**config.mk**
```make
export PLATFORM = ihp-sg13g2
export DESIGN_NAME = mips_pipe_stage
export DESIGN_NICKNAME = d
export VERILOG_FILES = /design/src/rtl/mips_pipe_stage.sv
export SDC_FILE = /design/constraint.sdc
export NUM_CORES = 1
export LEC_CHECK = 0
export ABC_AREA = 1
export BUFFER_PORTS_ARGS = -buffer_cell sg13g2_buf_2
export CAP_MARGIN = 0
export CORE_ASPECT_RATIO = 1.5
export CORE_UTILIZATION = 45
export CTS_BUF_LIST = sg13g2_buf_16
export CTS_CLUSTER_DIAMETER = 120
export DETAILED_ROUTE_END_ITERATION = 12
export GPL_ROUTABILITY_DRIVEN = 1
export PLACE_DENSITY = 0.68
export SETUP_SLACK_MARGIN = 0.3
export SLEW_MARGIN = 40
export SYNTH_ARGS = -nofsm -noshare
export SYNTH_HDL_FRONTEND = slang
export SYNTH_SLANG_ARGS = --single-unit
```
**constraint.sdc**
```tcl
create_clock -name clk -period 1.98 [get_ports clk]
set_input_delay 0.396 -clock clk [delete_from_list [all_inputs] [get_ports clk]]
set_output_delay 0.396 -clock clk [all_outputs]
set_load 0.03 [all_outputs]
```
**src/rtl/mips_pipe_stage.sv**
```systemverilog
// Inter-stage pipeline register for the MIPS pipelines. It carries a NUM_FIELDS-word bundle
// under a valid/ready handshake, with optional two-entry skid buffering, flush and a stall counter.
module mips_pipe_stage #(
    parameter int DATA_W     = 32,
    parameter int NUM_FIELDS = 9,
    parameter int SKID       = 1,
    parameter int CNT_W      = 16
) (
    input  logic                         clk,
    input  logic                         reset,
    input  logic                         in_valid,
    output logic                         in_ready,
    input  logic [NUM_FIELDS*DATA_W-1:0] in_data,
    output logic                         out_valid,
    input  logic                         out_ready,
    output logic [NUM_FIELDS*DATA_W-1:0] out_data,
    input  logic                         flush,
    output logic [1:0]                   occupancy,
    output logic [CNT_W-1:0]             stall_cnt
);

    localparam int BUS_W = NUM_FIELDS * DATA_W;

    logic             main_valid;
    logic             skid_valid;
    logic [BUS_W-1:0] main_data;
    logic             accept;
    logic             main_free;

    // The main entry can take a new bundle when it is empty or is leaving this cycle.
    assign main_free = !main_valid || out_ready;
    assign accept    = in_valid && in_ready;

    generate
        if (SKID != 0) begin : g_skid
            logic [BUS_W-1:0] skid_data;

            // in_ready comes straight from a flop, so no combinational path runs from out_ready.
            assign in_ready = !skid_valid;

            // NOTE: non-blocking assignments keep every register update reading pre-edge values.
            always_ff @(posedge clk or negedge reset) begin
                if (!reset) begin
                    main_valid <= 1'b0;
                    skid_valid <= 1'b0;
                end else if (flush) begin
                    main_valid <= 1'b0;
                    skid_valid <= 1'b0;
                end else if (main_free) begin
                    if (skid_valid) begin
                        main_valid <= 1'b1;
                        skid_valid <= accept;
                    end else begin
                        main_valid <= accept;
                    end
                end else if (accept) begin
                    skid_valid <= 1'b1;
                end
            end

            // NOTE: payload registers are not reset; they are qualified by the valid bits and the output is masked.
            always_ff @(posedge clk) begin
                if (main_free) begin
                    if (skid_valid) begin
                        main_data <= skid_data;
                    end else if (accept) begin
                        main_data <= in_data;
                    end
                end
                if (accept && (skid_valid || !main_free)) begin
                    skid_data <= in_data;
                end
            end
        end else begin : g_single
            assign skid_valid = 1'b0;
            assign in_ready   = main_free;

            always_ff @(posedge clk or negedge reset) begin
                if (!reset) begin
                    main_valid <= 1'b0;
                end else if (flush) begin
                    main_valid <= 1'b0;
                end else if (accept) begin
                    main_valid <= 1'b1;
                end else if (out_ready) begin
                    main_valid <= 1'b0;
                end
            end

            always_ff @(posedge clk) begin
                if (accept) begin
                    main_data <= in_data;
                end
            end
        end
    endgenerate

    // An empty stage presents an all-zero bundle, which decodes as a NOP.
    assign out_valid = main_valid;
    assign out_data  = main_valid ? main_data : '0;
    assign occupancy = {1'b0, main_valid} + {1'b0, skid_valid};

    always_ff @(posedge clk or negedge reset) begin
        if (!reset) begin
            stall_cnt <= '0;
        end else if (out_valid && !out_ready && (stall_cnt != {CNT_W{1'b1}})) begin
            stall_cnt <= stall_cnt + CNT_W'(1);
        end
    end

endmodule

```
**ihp-sg13g2_excerpts/config.mk**
```make
# Some lines of ihp-sg13g2/config.mk
# A value set with ?= is a default, which the design's own settings replace.
export DONT_USE_CELLS += \
sg13g2_lgcp_1 \
sg13g2_sighold \
sg13g2_slgcp_1 \
sg13g2_dfrbp_2
export MIN_ROUTING_LAYER    ?= Metal2
export MAX_ROUTING_LAYER    ?= Metal5
```
**ihp-sg13g2_excerpts/tech.lef**
```lef
# Some lines of ihp-sg13g2/lef/sg13g2_tech.lef
LAYER Metal2
  TYPE ROUTING ;
  DIRECTION VERTICAL ;
  PITCH 0.48 ;
  WIDTH 0.20 ;
END Metal2
LAYER Metal3
  TYPE ROUTING ;
  DIRECTION HORIZONTAL ;
  PITCH 0.42 ;
  WIDTH 0.20 ;
END Metal3
LAYER Metal4
  TYPE ROUTING ;
  DIRECTION VERTICAL ;
  PITCH 0.48 ;
  WIDTH 0.20 ;
END Metal4
LAYER Metal5
  TYPE ROUTING ;
  DIRECTION HORIZONTAL ;
  PITCH 0.42 ;
  WIDTH 0.20 ;
END Metal5
# Some lines of ihp-sg13g2/lef/sg13g2_stdcell.lef
SITE CoreSite
  CLASS CORE ;
  SIZE 0.48 BY 3.78 ;
END CoreSite
```
**ihp-sg13g2_excerpts/setRC.tcl**
```tcl
# Some lines of ihp-sg13g2/setRC.tcl
# Resistance in kohm and capacitance in pF, per um of wire. Final timing uses extracted values instead.
set_layer_rc -layer Metal2 -resistance 2.53519E-03 -capacitance 1.69121E-04
set_layer_rc -layer Metal3 -resistance 1.54329E-03 -capacitance 1.82832E-04
set_layer_rc -layer Metal4 -resistance 6.31424E-04 -capacitance 1.66454E-04
set_layer_rc -layer Metal5 -resistance 6.84051E-04 -capacitance 8.57431E-05
set_wire_rc -signal -resistance 2.07259E-03 -capacitance 1.73072E-04
set_wire_rc -clock -resistance 2.48603E-03 -capacitance 1.44812E-04
```
**ihp-sg13g2_excerpts/cells.lib**
```liberty
/* An excerpt, not the whole library; the values are those that the flow read. It holds, for a
   selection of cell families, the type with the most total area after synthesis (run 1). Some cells
   of the worst setup path after synthesis (run 1) are included. Delay tables are given for some
   arcs of that path. Further tables are examples, with their first few index points only. Other
   cells, attributes and tables are omitted. */
/* ihp-sg13g2/lib/sg13g2_stdcell_typ_1p20V_25C.lib */
library (sg13g2_stdcell_typ_1p20V_25C) {
  delay_model : table_lookup;
  capacitive_load_unit (1,pf);
  leakage_power_unit : "1pW";
  time_unit : "1ns";
  voltage_unit : "1V";
  nom_temperature : 25;
  nom_voltage : 1.2;
  operating_conditions (sg13g2_stdcell_typ_1p20V_25C) {
    process : 1;
    temperature : 25;
    voltage : 1.2;
  }
  lu_table_template (TIMING_DELAY_7x7ds1) {
    variable_1 : input_net_transition;
    variable_2 : total_output_net_capacitance;
  }
  power_lut_template (passive_POWER_7x1ds1) {
    variable_1 : input_transition_time;
  }
  cell (sg13g2_buf_8) {
    area : 23.5872;
    pin (X) {
      direction : "output";
      function : "A";
      timing () {
        related_pin : "A";
        timing_sense : positive_unate;
        timing_type : combinational;
        cell_rise (TIMING_DELAY_7x7ds1) {
          index_1 ("0.0186, 0.0966, 0.174, 0.3294, 0.6408, 1.263, 2.5074");
          index_2 ("0.001, 0.1872, 0.312, 0.5184, 0.864, 1.44, 2.4");
          values ( \
            "0.0558704, 0.128711, 0.172578, 0.244419, 0.365035, 0.565099, 0.898737", \
            "0.0936785, 0.167695, 0.211413, 0.283443, 0.403843, 0.604508, 0.938082", \
            "0.118276, 0.194256, 0.23788, 0.309986, 0.430223, 0.630608, 0.964049", \
            "0.153844, 0.234287, 0.277558, 0.348997, 0.468887, 0.668695, 1.00243", \
            "0.202884, 0.292883, 0.335451, 0.406911, 0.526009, 0.725633, 1.05896", \
            "0.269509, 0.377137, 0.419155, 0.489546, 0.608051, 0.806617, 1.13888", \
            "0.359444, 0.487487, 0.536873, 0.606497, 0.725066, 0.923544, 1.25452" \
          );
        }
      }
    }
    pin (A) {
      direction : "input";
      capacitance : 0.00856578;
    }
  }
  cell (sg13g2_dfrbpq_1) {
    area : 48.9888;
    cell_leakage_power : 510.516;
    pin (Q) {
      direction : "output";
      function : "IQ";
      timing () {
        related_pin : "CLK";
        timing_sense : non_unate;
        timing_type : rising_edge;
        cell_rise (TIMING_DELAY_7x7ds1) {
          index_1 ("0.0186, 0.0966, 0.174, 0.3294, 0.6408, 1.263, 2.5074");
          index_2 ("0.001, 0.0234, 0.039, 0.0648, 0.108, 0.18, 0.3");
          values ( \
            "0.156312, 0.221556, 0.264872, 0.336742, 0.456284, 0.655461, 0.98727", \
            "0.193883, 0.259702, 0.303134, 0.374646, 0.494267, 0.693571, 1.02603", \
            "0.219552, 0.28525, 0.328671, 0.400172, 0.519756, 0.718981, 1.05283", \
            "0.258003, 0.323679, 0.367198, 0.438686, 0.558207, 0.75734, 1.0894", \
            "0.313349, 0.378983, 0.422406, 0.494019, 0.613563, 0.812697, 1.14462", \
            "0.389671, 0.455303, 0.498808, 0.570266, 0.689911, 0.889149, 1.22102", \
            "0.492522, 0.55849, 0.601935, 0.673454, 0.793027, 0.992345, 1.32417" \
          );
        }
      }
    }
    pin (CLK) {
      direction : "input";
      capacitance : 0.00276968;
      internal_power () {
        rise_power (passive_POWER_7x1ds1) {
          index_1 ("0.0186, 0.0966");
          values ( \
            "0.0110468, 0.0106605" \
          );
        }
      }
    }
    pin (D) {
      direction : "input";
      capacitance : 0.00141962;
    }
    pin (RESET_B) {
      direction : "input";
      capacitance : 0.00508666;
    }
    ff (IQ,IQN) {
      clear : "RESET_B'";
      clocked_on : "CLK";
      next_state : "D";
    }
  }
  cell (sg13g2_mux2_1) {
    area : 18.144;
    cell_leakage_power : 246.339;
    pin (X) {
      direction : "output";
      function : "(!S*A0)+(S*A1)";
    }
    pin (A0) {
      direction : "input";
      capacitance : 0.00278055;
    }
    pin (A1) {
      direction : "input";
      capacitance : 0.00288461;
    }
    pin (S) {
      direction : "input";
      capacitance : 0.00505031;
    }
  }
  cell (sg13g2_nand2_1) {
    area : 7.2576;
    cell_leakage_power : 81.2456;
    pin (Y) {
      direction : "output";
      function : "!(A*B)";
    }
    pin (A) {
      direction : "input";
      capacitance : 0.00288593;
    }
    pin (B) {
      direction : "input";
      capacitance : 0.00297812;
    }
  }
  cell (sg13g2_o21ai_1) {
    area : 9.072;
    cell_leakage_power : 126.64;
    pin (Y) {
      direction : "output";
      function : "!((A1+A2)*B1)";
    }
    pin (A1) {
      direction : "input";
      capacitance : 0.00337155;
    }
    pin (A2) {
      direction : "input";
      capacitance : 0.0033406;
    }
    pin (B1) {
      direction : "input";
      capacitance : 0.00320963;
    }
  }
}
```
**Cells and area after synthesis (run 1), for the excerpt's cell types**

Cells by type:

| cell | count | area of all instances (um^2) |
|---|---|---|
| dfrbpq_1 | 594 | 29099.3 |
| nand2_1 | 877 | 6364.9 |
| o21ai_1 | 578 | 5243.6 |
| mux2_1 | 288 | 5225.5 |
| buf_8 | 4 | 94.3 |
| other types (17) | 868 | 5515.8 |
| total | 3209 | 51543.5 |

**Cell delays on the worst setup path before layout (run 1)**

OpenSTA, ideal clock, no wires.

- Kind: flip-flop to flip-flop
- Clock arrival at the launching flip-flop: 0.0000 ns

Arcs:

| cell | timing arc | edge in and out | slew at the input (ns) | fanout | output load (pF) | cell delay (ns) | output arrival (ns) |
|---|---|---|---|---|---|---|---|
| dfrbpq_1 | CLK to Q | rise to rise | 0.0000 | 2 | 0.0387 | 0.2549 | 0.2549 |
| buf_8 | A to X | rise to rise | 0.1644 | 4 | 0.0204 | 0.1231 | 0.3780 |
| nand2_2 | A to Y | rise to fall | 0.0306 | 3 | 0.0136 | 0.0596 | 0.4377 |
| nor3_2 | C to Y | fall to rise | 0.0719 | 4 | 0.0140 | 0.1224 | 0.5600 |
| nand4_1 | A to Y | rise to fall | 0.1291 | 3 | 0.0111 | 0.1775 | 0.7376 |
| nor3_2 | C to Y | fall to rise | 0.1671 | 3 | 0.0110 | 0.1326 | 0.8701 |
| nand4_1 | A to Y | rise to fall | 0.1246 | 3 | 0.0111 | 0.1762 | 1.0464 |
| nor3_2 | C to Y | fall to rise | 0.1666 | 4 | 0.0118 | 0.1365 | 1.1828 |
| nand3_1 | A to Y | rise to fall | 0.1290 | 1 | 0.0036 | 0.0939 | 1.2767 |
| buf_4 | A to X | fall to fall | 0.0753 | 3 | 0.0307 | 0.1104 | 1.3872 |
| nand2_2 | A to Y | fall to rise | 0.0396 | 1 | 0.0087 | 0.0377 | 1.4248 |
| buf_8 | A to X | rise to rise | 0.0326 | 9 | 0.0512 | 0.0823 | 1.5072 |
| nand2_2 | A to Y | rise to fall | 0.0392 | 1 | 0.0055 | 0.0437 | 1.5508 |
| nand2_2 | A to Y | fall to rise | 0.0494 | 1 | 0.0014 | 0.0284 | 1.5793 |

- Arrival: 1.5793 ns
- Data required time: 1.8620 ns
- Slack: 0.2827 ns

==> flow_metrics.tcl, run 1 <==
set metrics [dict create \
    io_pins 601 \
    cp_top_family "simple AND/OR/NAND/NOR gates" \
    tightestPinTransition_ns 0.281 \
    wl_per_cell_um 23.8 \
    fin_tns_setup_ns 0 \
    outcome "finished with violations" \
    cp.buffers_inverters 2 \
    cap_viol_max_count 0 \
    max_stage_delay_ns 0.20 \
    power_w 0.0338 \
    ir_drop_mv 17.5 \
    metal2Wirelength_um 56600 \
    diodes 0 \
    mostFrequentLayoutCell "nand2_1" \
    path_clk_slew_ns 0.02 \
    arrival_ns 1.83 \
    crit_path_end_kind "register" \
    clock_sinks 594 \
    period_minus_slack_ns 1.62 \
    slew_headroom 0.888 \
    layout.nets 4914 \
    cts-hold-fix-buffers 0 \
    coreArea_mm2 0.114 \
    worstPathCellList "nand2_2 > nor3_2 > nand4_1 > nor3_2 > nand4_1 > nor3_2 > nand3_1 > buf_4 > buf_2 > nand2_2 > nand2_1 > nand2_1" \
    syn_inst 3209 \
    criticalPathCategory "reg2reg" \
    drv_fanout 1 \
    synthFlopType "dfrbpq_1" \
    seqCellArea_mm2 0.0291 \
    antenna_found_initial 0 \
    grt-ovfl-total 0 \
    path_max_fanout 8 \
    grt_pass1_wl_um 164000 \
    fillCellCount 6133 \
    finalHoldViolations 0 \
    metal4_length_um 1390 \
    wl_metal3_um 52000 \
    violations "max-fanout violations" \
    finalCritPeriodShare 0.818 \
    area_delta_synth_final_pct 31.2 \
    final_util 0.595 \
    drive_gt1_frac 0.181 \
    clock_skew_ns 0.00729 \
    drt_iter0_drc 1056 \
    first_global_vias 23400 \
    clock_latency_ns 0.33 \
    hold_ws_ns 0.184 \
    drv_slew 0 \
    fp-row-count 109 \
    final_area_mm2 0.0676 \
    setup_viol 0 \
    power.density_mw_per_mm2 500 \
    worstSetupStartpointType "register" \
    routed_wl_um 110000 \
    crit_required_ns 2.19 \
    dpl_cell_area_mm2 0.0623 \
    num_vias 22800 \
    root_buffer "buf_16" \
    die_area_mm2 0.140 \
    clock_path_buffers 3 \
    tapCellCount 0 \
    ys_warn_count 1 \
    leakage_nw 3290 \
    drc 0 \
    slowest_stage "dfrbpq_2" \
    hold_class "in2reg" \
    fmax_ghz 0.618 \
    dr.pass1.iters 5 \
    routed_via_density 4.92 \
    dp_hpwl_um 89600 \
    gp_congestion 0.600 \
    synth_cell_type_count 22 \
    grt_setup_unrepaired "true" \
    syn_avg_cell_area_um2 16.1 \
    ant_nets 0 \
    start_util 0.453 \
    cts_buffers 92 \
    fp.dieW_um 311 \
    ys_seq_area_frac 0.565 \
    synth-seq-cells 594 \
    h-tree-depth 4 \
    grt_max_degree 17 \
    crit_top_cell "nor3_2" \
    synth_area_mm2 0.0515 \
    cts_tree "built" \
    portBuffers 600 \
    multi_input_area_mm2 0.0176 \
    layout_common_cells "nand2_1 (874), buf_2 (606), dfrbpq_1 (590), inv_1 (584), o21ai_1 (578)" \
    die_height_um 450 \
    grtUsageTotal 0.100 \
]
per-layer routing:
metal | vias up | track usage | share of wire
Metal1 | 12700 | - | -
Metal2 | 9875 | 0.234 | 0.51
Metal3 | 221 | 0.171 | 0.47
Metal4 | 0 | 0.000453 | 0.013
Metal5 | - | 0 | 0
state kept, by name, indices dropped and copies added (netlist names):
name and cells:
main_data 288, out_valid 1, stall_cnt 16, g_skid.skid_data 288, skid_valid 1
synth_stat cells, drive strengths merged (2+ instances only):
cell type	number	area [µm²]
dfrbpq	594	29100
o21ai	578	5240
inv	591	3220
nor3	7	85.3
nand4	2	21.8
nor2	9	65.3
nand2	906	6680
nor2b	2	18.1
xnor2	2	29.0
xor2	4	58.1
mux2	288	5230
nand3	16	145
buf	207	1630
cell type report:
cell class | count | share of cell area
Timing Repair Buffer | 950 | 0.134
Sequential cell | 594 | 0.430
Tie cell | 576 | 0.0618
Multi-Input combinational cell | 1816 | 0.260
Inverter | 591 | 0.0477
Clock buffer | 98 | 0.0657
power breakdown:
part           switching (W)  internal (W)
clock network        0.00363       0.00718
registers           0.000747        0.0187
logic                0.00191       0.00161
total                0.00629        0.0275
timing repair:
item,in CTS,in global routing
setup endpoints to repair,163,146
setup buffers,3,17
pin swaps,3,5
resized for setup,29,105
per-stage QoR:
step           instances  setup slack (ns)
2_1_floorplan       3784             0.305
3_3_place_gp        4507             0.169
3_5_place_dp        4507             0.110
4_1_cts             4608             0.269
5_1_grt             4625             0.233
6_report            4625             0.361
final timing paths:
check / start / to / slack [ns] / cells after the start
max: stall_cnt[1] / stall_cnt[6] / 0.36 / 12
min: flush / out_valid / 0.18 / 2
max reg2reg: stall_cnt[1] / stall_cnt[6] / 0.36 / 12
min reg2reg: g_skid.skid_data[62] / g_skid.skid_data[62] / 0.29 / 2
max in group asynchronous: reset / stall_cnt[15] / 1.37 / 2
min in group asynchronous: reset / stall_cnt[1] / 0.26 / 1
cell families after synthesis:
group | share of synthesized area
and+or+nand+nor | 0.136
DFF | 0.565
xor gates and xnor gates | 0.00169
AOI/OAI and AO/OA | 0.102
other | 0.000141
muxes | 0.101
buffers and inverters | 0.0940
(Power assumes the default switching activity.)
==> run 2: changes to the inputs <==
==> constraint.sdc (replaced) <==
create_clock -name clk -period 1.7 [get_ports clk]
set_input_delay 0.34 -clock clk [delete_from_list [all_inputs] [get_ports clk]]
set_output_delay 0.34 -clock clk [all_outputs]
set_load 0.03 [all_outputs]
==> flow_metrics.tcl, run 2 (synthesis gave the netlist of run 1 again) <==
set metrics [dict create \
    wl_metal3_um 51800 \
    finalHoldViolations 0 \
    routed_wl_um 116000 \
    worstPathCellList "inv_2 > nor3_2 > nand4_1 > nor3_2 > nand4_1 > nor3_2 > nand3_1 > buf_1 > buf_1 > buf_2 > nand2_2 > nand2_2 > nand2_2" \
    drive_gt1_frac 0.242 \
    root_buffer "buf_16" \
    violations "max-fanout violations" \
    drt_iter0_drc 1088 \
    layout.nets 4932 \
    slowest_stage "dfrbpq_2" \
    grt-ovfl-total 0 \
    layout_common_cells "nand2_1 (774), dfrbpq_1 (588), o21ai_1 (578), tiehi (576), buf_2 (500)" \
    cap_viol_max_count 0 \
    r2r-end "stall_cnt[7]" \
    gp_congestion 0.612 \
    h-tree-depth 4 \
    period_minus_slack_ns 1.52 \
    cts_tree "built" \
    portBuffers 600 \
    rr_worst_depth 13 \
    crit_required_ns 1.91 \
    crit_path_end_kind "register" \
    leakage_nw 3260 \
    drv_slew 0 \
    power.density_mw_per_mm2 565 \
    clock_latency_ns 0.33 \
    hp-start "flush" \
    whs_endpoint "out_valid" \
    start_util 0.453 \
    hold_depth 2 \
    finalCritPeriodShare 0.892 \
    grt_max_degree 17 \
    metal2Wirelength_um 61500 \
    criticalPathCategory "reg2reg" \
    fp-row-count 109 \
    worstSetupStartpointType "register" \
    routed_via_density 5.05 \
    drc 0 \
    fp.dieW_um 311 \
    hold_class "in2reg" \
    tapCellCount 0 \
    grtUsageTotal 0.100 \
    path_clk_slew_ns 0.02 \
    cts_buffers 92 \
    outcome "finished with violations" \
    antenna_found_initial 0 \
    dr.pass1.iters 5 \
    diodes 0 \
    wl_per_cell_um 24.9 \
    die_height_um 450 \
    metal4_length_um 2310 \
    area_delta_synth_final_pct 37.4 \
    clock_path_buffers 3 \
    pre_cts_ws_ns 0.0121 \
    grt_pass1_wl_um 165000 \
    arrival_ns 1.73 \
    dp_hpwl_um 90200 \
    fin_tns_setup_ns 0 \
    tightestPinTransition_ns 0.278 \
    ir_drop_mv 19.1 \
    io_pins 601 \
    first_global_vias 23600 \
    path_max_fanout 4 \
    setup_viol 0 \
    ant_nets 0 \
    fin_ws_ns 0.184 \
    num_vias 23500 \
    slew_headroom 0.889 \
    coreArea_mm2 0.114 \
    max_stage_delay_ns 0.20 \
    cp.buffers_inverters 4 \
    top_regs "g_skid.skid_data: 288 flops, main_data: 288 flops, stall_cnt: 16 flops" \
    fmax_ghz 0.660 \
    cp_top_family "simple AND/OR/NAND/NOR gates" \
    grt_setup_unrepaired "true" \
    drv_fanout 1 \
    r2r_slack_ns 0.18 \
    mostFrequentLayoutCell "nand2_1" \
    clock_sinks 594 \
    clock_skew_ns 0.0102 \
    die_area_mm2 0.140 \
    r2r_start "stall_cnt[3]" \
]
run 2: changes by cell type in the layout (fill, tap and decap cells not counted), sizes merged:
| cell | change |
|---|---|
| buf | +18 |
| inv | +1 |
run 2: power breakdown:
group	switching [W]	internal, W
Sequential	0.000938	0.0218
Combinational	0.00237	0.00228
Clock	0.00421	0.00837
Total	0.00752	0.0325
run 2: layout make-up:
| class | instances | area (µm²) |
|---|---|---|
| timing repair buffer | 968 | 11700 |
| fill | 5650 | 42900 |
| multi-input combinational | 1816 | 18000 |
| clock buffer | 98 | 4450 |
| clock inverter | 1 | 5.44 |
| inverter | 591 | 3440 |
| sequential | 594 | 29100 |
| tie | 576 | 4180 |
run 2: stage by stage:
| step | hold slack, ns | power (W) | cell area [µm²] | cells | utilization |
|---|---|---|---|---|---|
| after global routing | 0.0739 | 0.0412 | 70800 | 4644 | 0.623 |
| after floorplan | 0.268 | 0.0252 | 55700 | 3784 | - |
| after CTS | 0.0754 | 0.0396 | 68100 | 4632 | 0.599 |
| final | 0.137 | 0.0400 | 70800 | 4644 | 0.623 |
| after global placement | 0.277 | 0.0267 | 62400 | 4519 | 0.548 |
| after detailed placement | 0.281 | 0.0268 | 62400 | 4520 | 0.548 |
run 2: how the worst max path moves through the flow:
stage | start | to | cells past startpoint
floorplan | stall_cnt[0] | stall_cnt[14] | 13
global placement | stall_cnt[0] | stall_cnt[13] | 11
detailed placement | stall_cnt[1] | stall_cnt[13] | 11
CTS | out_valid | out_data[249] | 6
global route | stall_cnt[1] | stall_cnt[13] | 12
finish | stall_cnt[3] | stall_cnt[7] | 13
run 2: timing repair:
action / in CTS / in global routing
endpoints found under the setup margin: 308 / 576
gates resized for setup: 186 / 531
hold buffers: 0 / 0
setup buffers: 13 / 12
cloned: 0 / 0
endpoints found under the hold margin: 0 / 0
pin swaps: 2 / 2
run 2: per-layer routing:
layer   up-vias  GRT usage  part of all wire
Metal5        -          0                 0
Metal4        0   0.000966             0.020
Metal3      361      0.169              0.45
Metal2    10400      0.238              0.53
Metal1    12700          -                 -
==> run 3: changes to the inputs <==
--- a/config.mk
+++ b/config.mk
@@ -15,6 +15,7 @@
 export DETAILED_ROUTE_END_ITERATION = 12
 export GPL_ROUTABILITY_DRIVEN = 1
 export PLACE_DENSITY = 0.68
+export RECOVER_POWER = 50
 export SETUP_SLACK_MARGIN = 0.3
 export SLEW_MARGIN = 40
 export SYNTH_ARGS = -nofsm -noshare
==> constraint.sdc (replaced) <==
create_clock -name clk -period 1.9 [get_ports clk]
set_input_delay 0.38 -clock clk [delete_from_list [all_inputs] [get_ports clk]]
set_output_delay 0.38 -clock clk [all_outputs]
set_load 0.03 [all_outputs]
==> flow_metrics.tcl, run 3 (synthesis gave the netlist of run 1 again) <==
set metrics [dict create \
    top_regs "g_skid.skid_data: 288 flops, main_data: 288 flops, stall_cnt: 16 flops" \
    seqCellArea_mm2 0.0291 \
    r2r_slack_ns 0.18 \
    clock_skew_ns 0.00487 \
    drc 0 \
    path_max_fanout 8 \
    clock_path_buffers 3 \
    die_area_mm2 0.140 \
    drv_fanout 1 \
    cts_tree "built" \
    crit_start "out_valid" \
    hold_ws_ns 0.172 \
    routed_wl_um 114000 \
    grt_max_degree 17 \
    clock_latency_ns 0.33 \
    crit_path_end_kind "register" \
    layout_common_cells "nand2_1 (793), dfrbpq_1 (589), o21ai_1 (578), tiehi (576), inv_1 (493)" \
    antenna_found_initial 0 \
    grt-ovfl-total 0 \
    ir_drop_mv 36.5 \
    mostFrequentLayoutCell "nand2_1" \
    power.density_mw_per_mm2 507 \
    arrival_ns 1.92 \
    coreArea_mm2 0.114 \
    fin_ws_ns 0.177 \
    grtUsageTotal 0.101 \
    ant_nets 0 \
    drt_iter0_drc 1093 \
    violations "max-fanout violations" \
    tapCellCount 0 \
    root_buffer "buf_16" \
    cap_viol_max_count 0 \
    routed_via_density 5.00 \
    tightestPinTransition_ns 0.335 \
    fin_tns_setup_ns 0 \
    path_clk_slew_ns 0.03 \
    dpl_cell_area_mm2 0.0622 \
    r2r_start "out_valid" \
    finalCritPeriodShare 0.907 \
    clock_sinks 594 \
    die_height_um 450 \
    multi_input_area_mm2 0.0179 \
    layout.nets 4955 \
    io_pins 601 \
    worstSetupStartpointType "register" \
    first_global_vias 23600 \
    h-tree-depth 4 \
    drive_gt1_frac 0.210 \
    grt_setup_unrepaired "true" \
    wl_per_cell_um 24.4 \
    gp_congestion 0.616 \
    fp.dieW_um 311 \
    dr.pass1.iters 5 \
    fmax_ghz 0.580 \
    slew_headroom 0.866 \
    rr_worst_depth 9 \
    cts-hold-fix-buffers 0 \
    endpoint "g_skid.skid_data[49]" \
    fp-row-count 109 \
    leakage_nw 3270 \
    criticalPathCategory "reg2reg" \
    crit_required_ns 2.10 \
    hold_class "in2reg" \
    final_area_mm2 0.0704 \
    finalHoldViolations 0 \
    drv_slew 0 \
    r2r-end "g_skid.skid_data[49]" \
    portBuffers 600 \
    num_vias 23300 \
    diodes 0 \
    period_minus_slack_ns 1.72 \
    outcome "finished with violations" \
    cts_buffers 92 \
    area_delta_synth_final_pct 36.6 \
    grt_pass1_wl_um 165000 \
    fillCellCount 5630 \
    dp_hpwl_um 90300 \
    start_util 0.453 \
    setup_viol 0 \
    pre_cts_ws_ns 0.00330 \
]
run 3: cell count changes in the layout (fill, tap and decap cells not counted), sizes merged:
cell         before   now
buf            1066  1088
dlygate4sd2       0     1
inv             592   591
run 3: worst min-delay path by stage:
| stage | from | to | depth (start not counted) |
|---|---|---|---|
| after floorplan | g_skid.skid_data[0] | g_skid.skid_data[0] | 2 |
| after global placement | g_skid.skid_data[210] | g_skid.skid_data[210] | 2 |
| after detailed placement | g_skid.skid_data[271] | g_skid.skid_data[271] | 2 |
| after CTS | flush | out_valid | 2 |
| after global routing | flush | out_valid | 2 |
| final | flush | out_valid | 2 |
run 3: cell type report:
type | instances | share of cell area
Clock buffer | 98 | 0.0632
Multi-Input combinational cell | 1816 | 0.255
Tie cell | 576 | 0.0594
Sequential cell | 594 | 0.414
Timing Repair Buffer | 991 | 0.161
Inverter | 591 | 0.0482
run 3: what timing repair did:
action | 4_1_cts | 5_1_grt
pin swaps | 8 | 11
setup buffers | 38 | 18
setup endpoints to repair | 354 | 283
gates resized for setup | 85 | 493
run 3: per-stage QoR:
step / total power (W) / util / instances
after global placement: 0.0239 / 0.547 / 4511
after global routing: 0.0368 / 0.619 / 4666
after detailed placement: 0.0240 / 0.547 / 4512
final: 0.0357 / 0.619 / 4666
after floorplan: 0.0226 / - / 3784
after CTS: 0.0353 / 0.593 / 4648
run 3: layer usage:
metal / vias to the layer above / wire length, µm / GRT usage
Metal5: - / 0 / 0
Metal4: 0 / 2110 / 0.000393
Metal3: 303 / 52000 / 0.169
Metal2: 10300 / 59700 / 0.240
Metal1: 12800 / - / -
run 3: where the power goes:
part | internal [W] | switching, W | total (W)
sequential | 0.0195 | 0.000820 | 0.0204
clock | 0.00749 | 0.00378 | 0.0113
combinational | 0.00197 | 0.00209 | 0.00405
total | 0.0290 | 0.00669 | 0.0357
run 3: worst max-delay path, stage by stage (launching register included):
cell           delay [ns]
dfrbpq_2             0.24
buf_1                0.10
nor2b_1              0.14
nand3_1              0.08
dlygate4sd2_1        0.25
buf_8                0.12
buf_1                0.20
buf_1                0.17
buf_1                0.16
o21ai_1              0.11
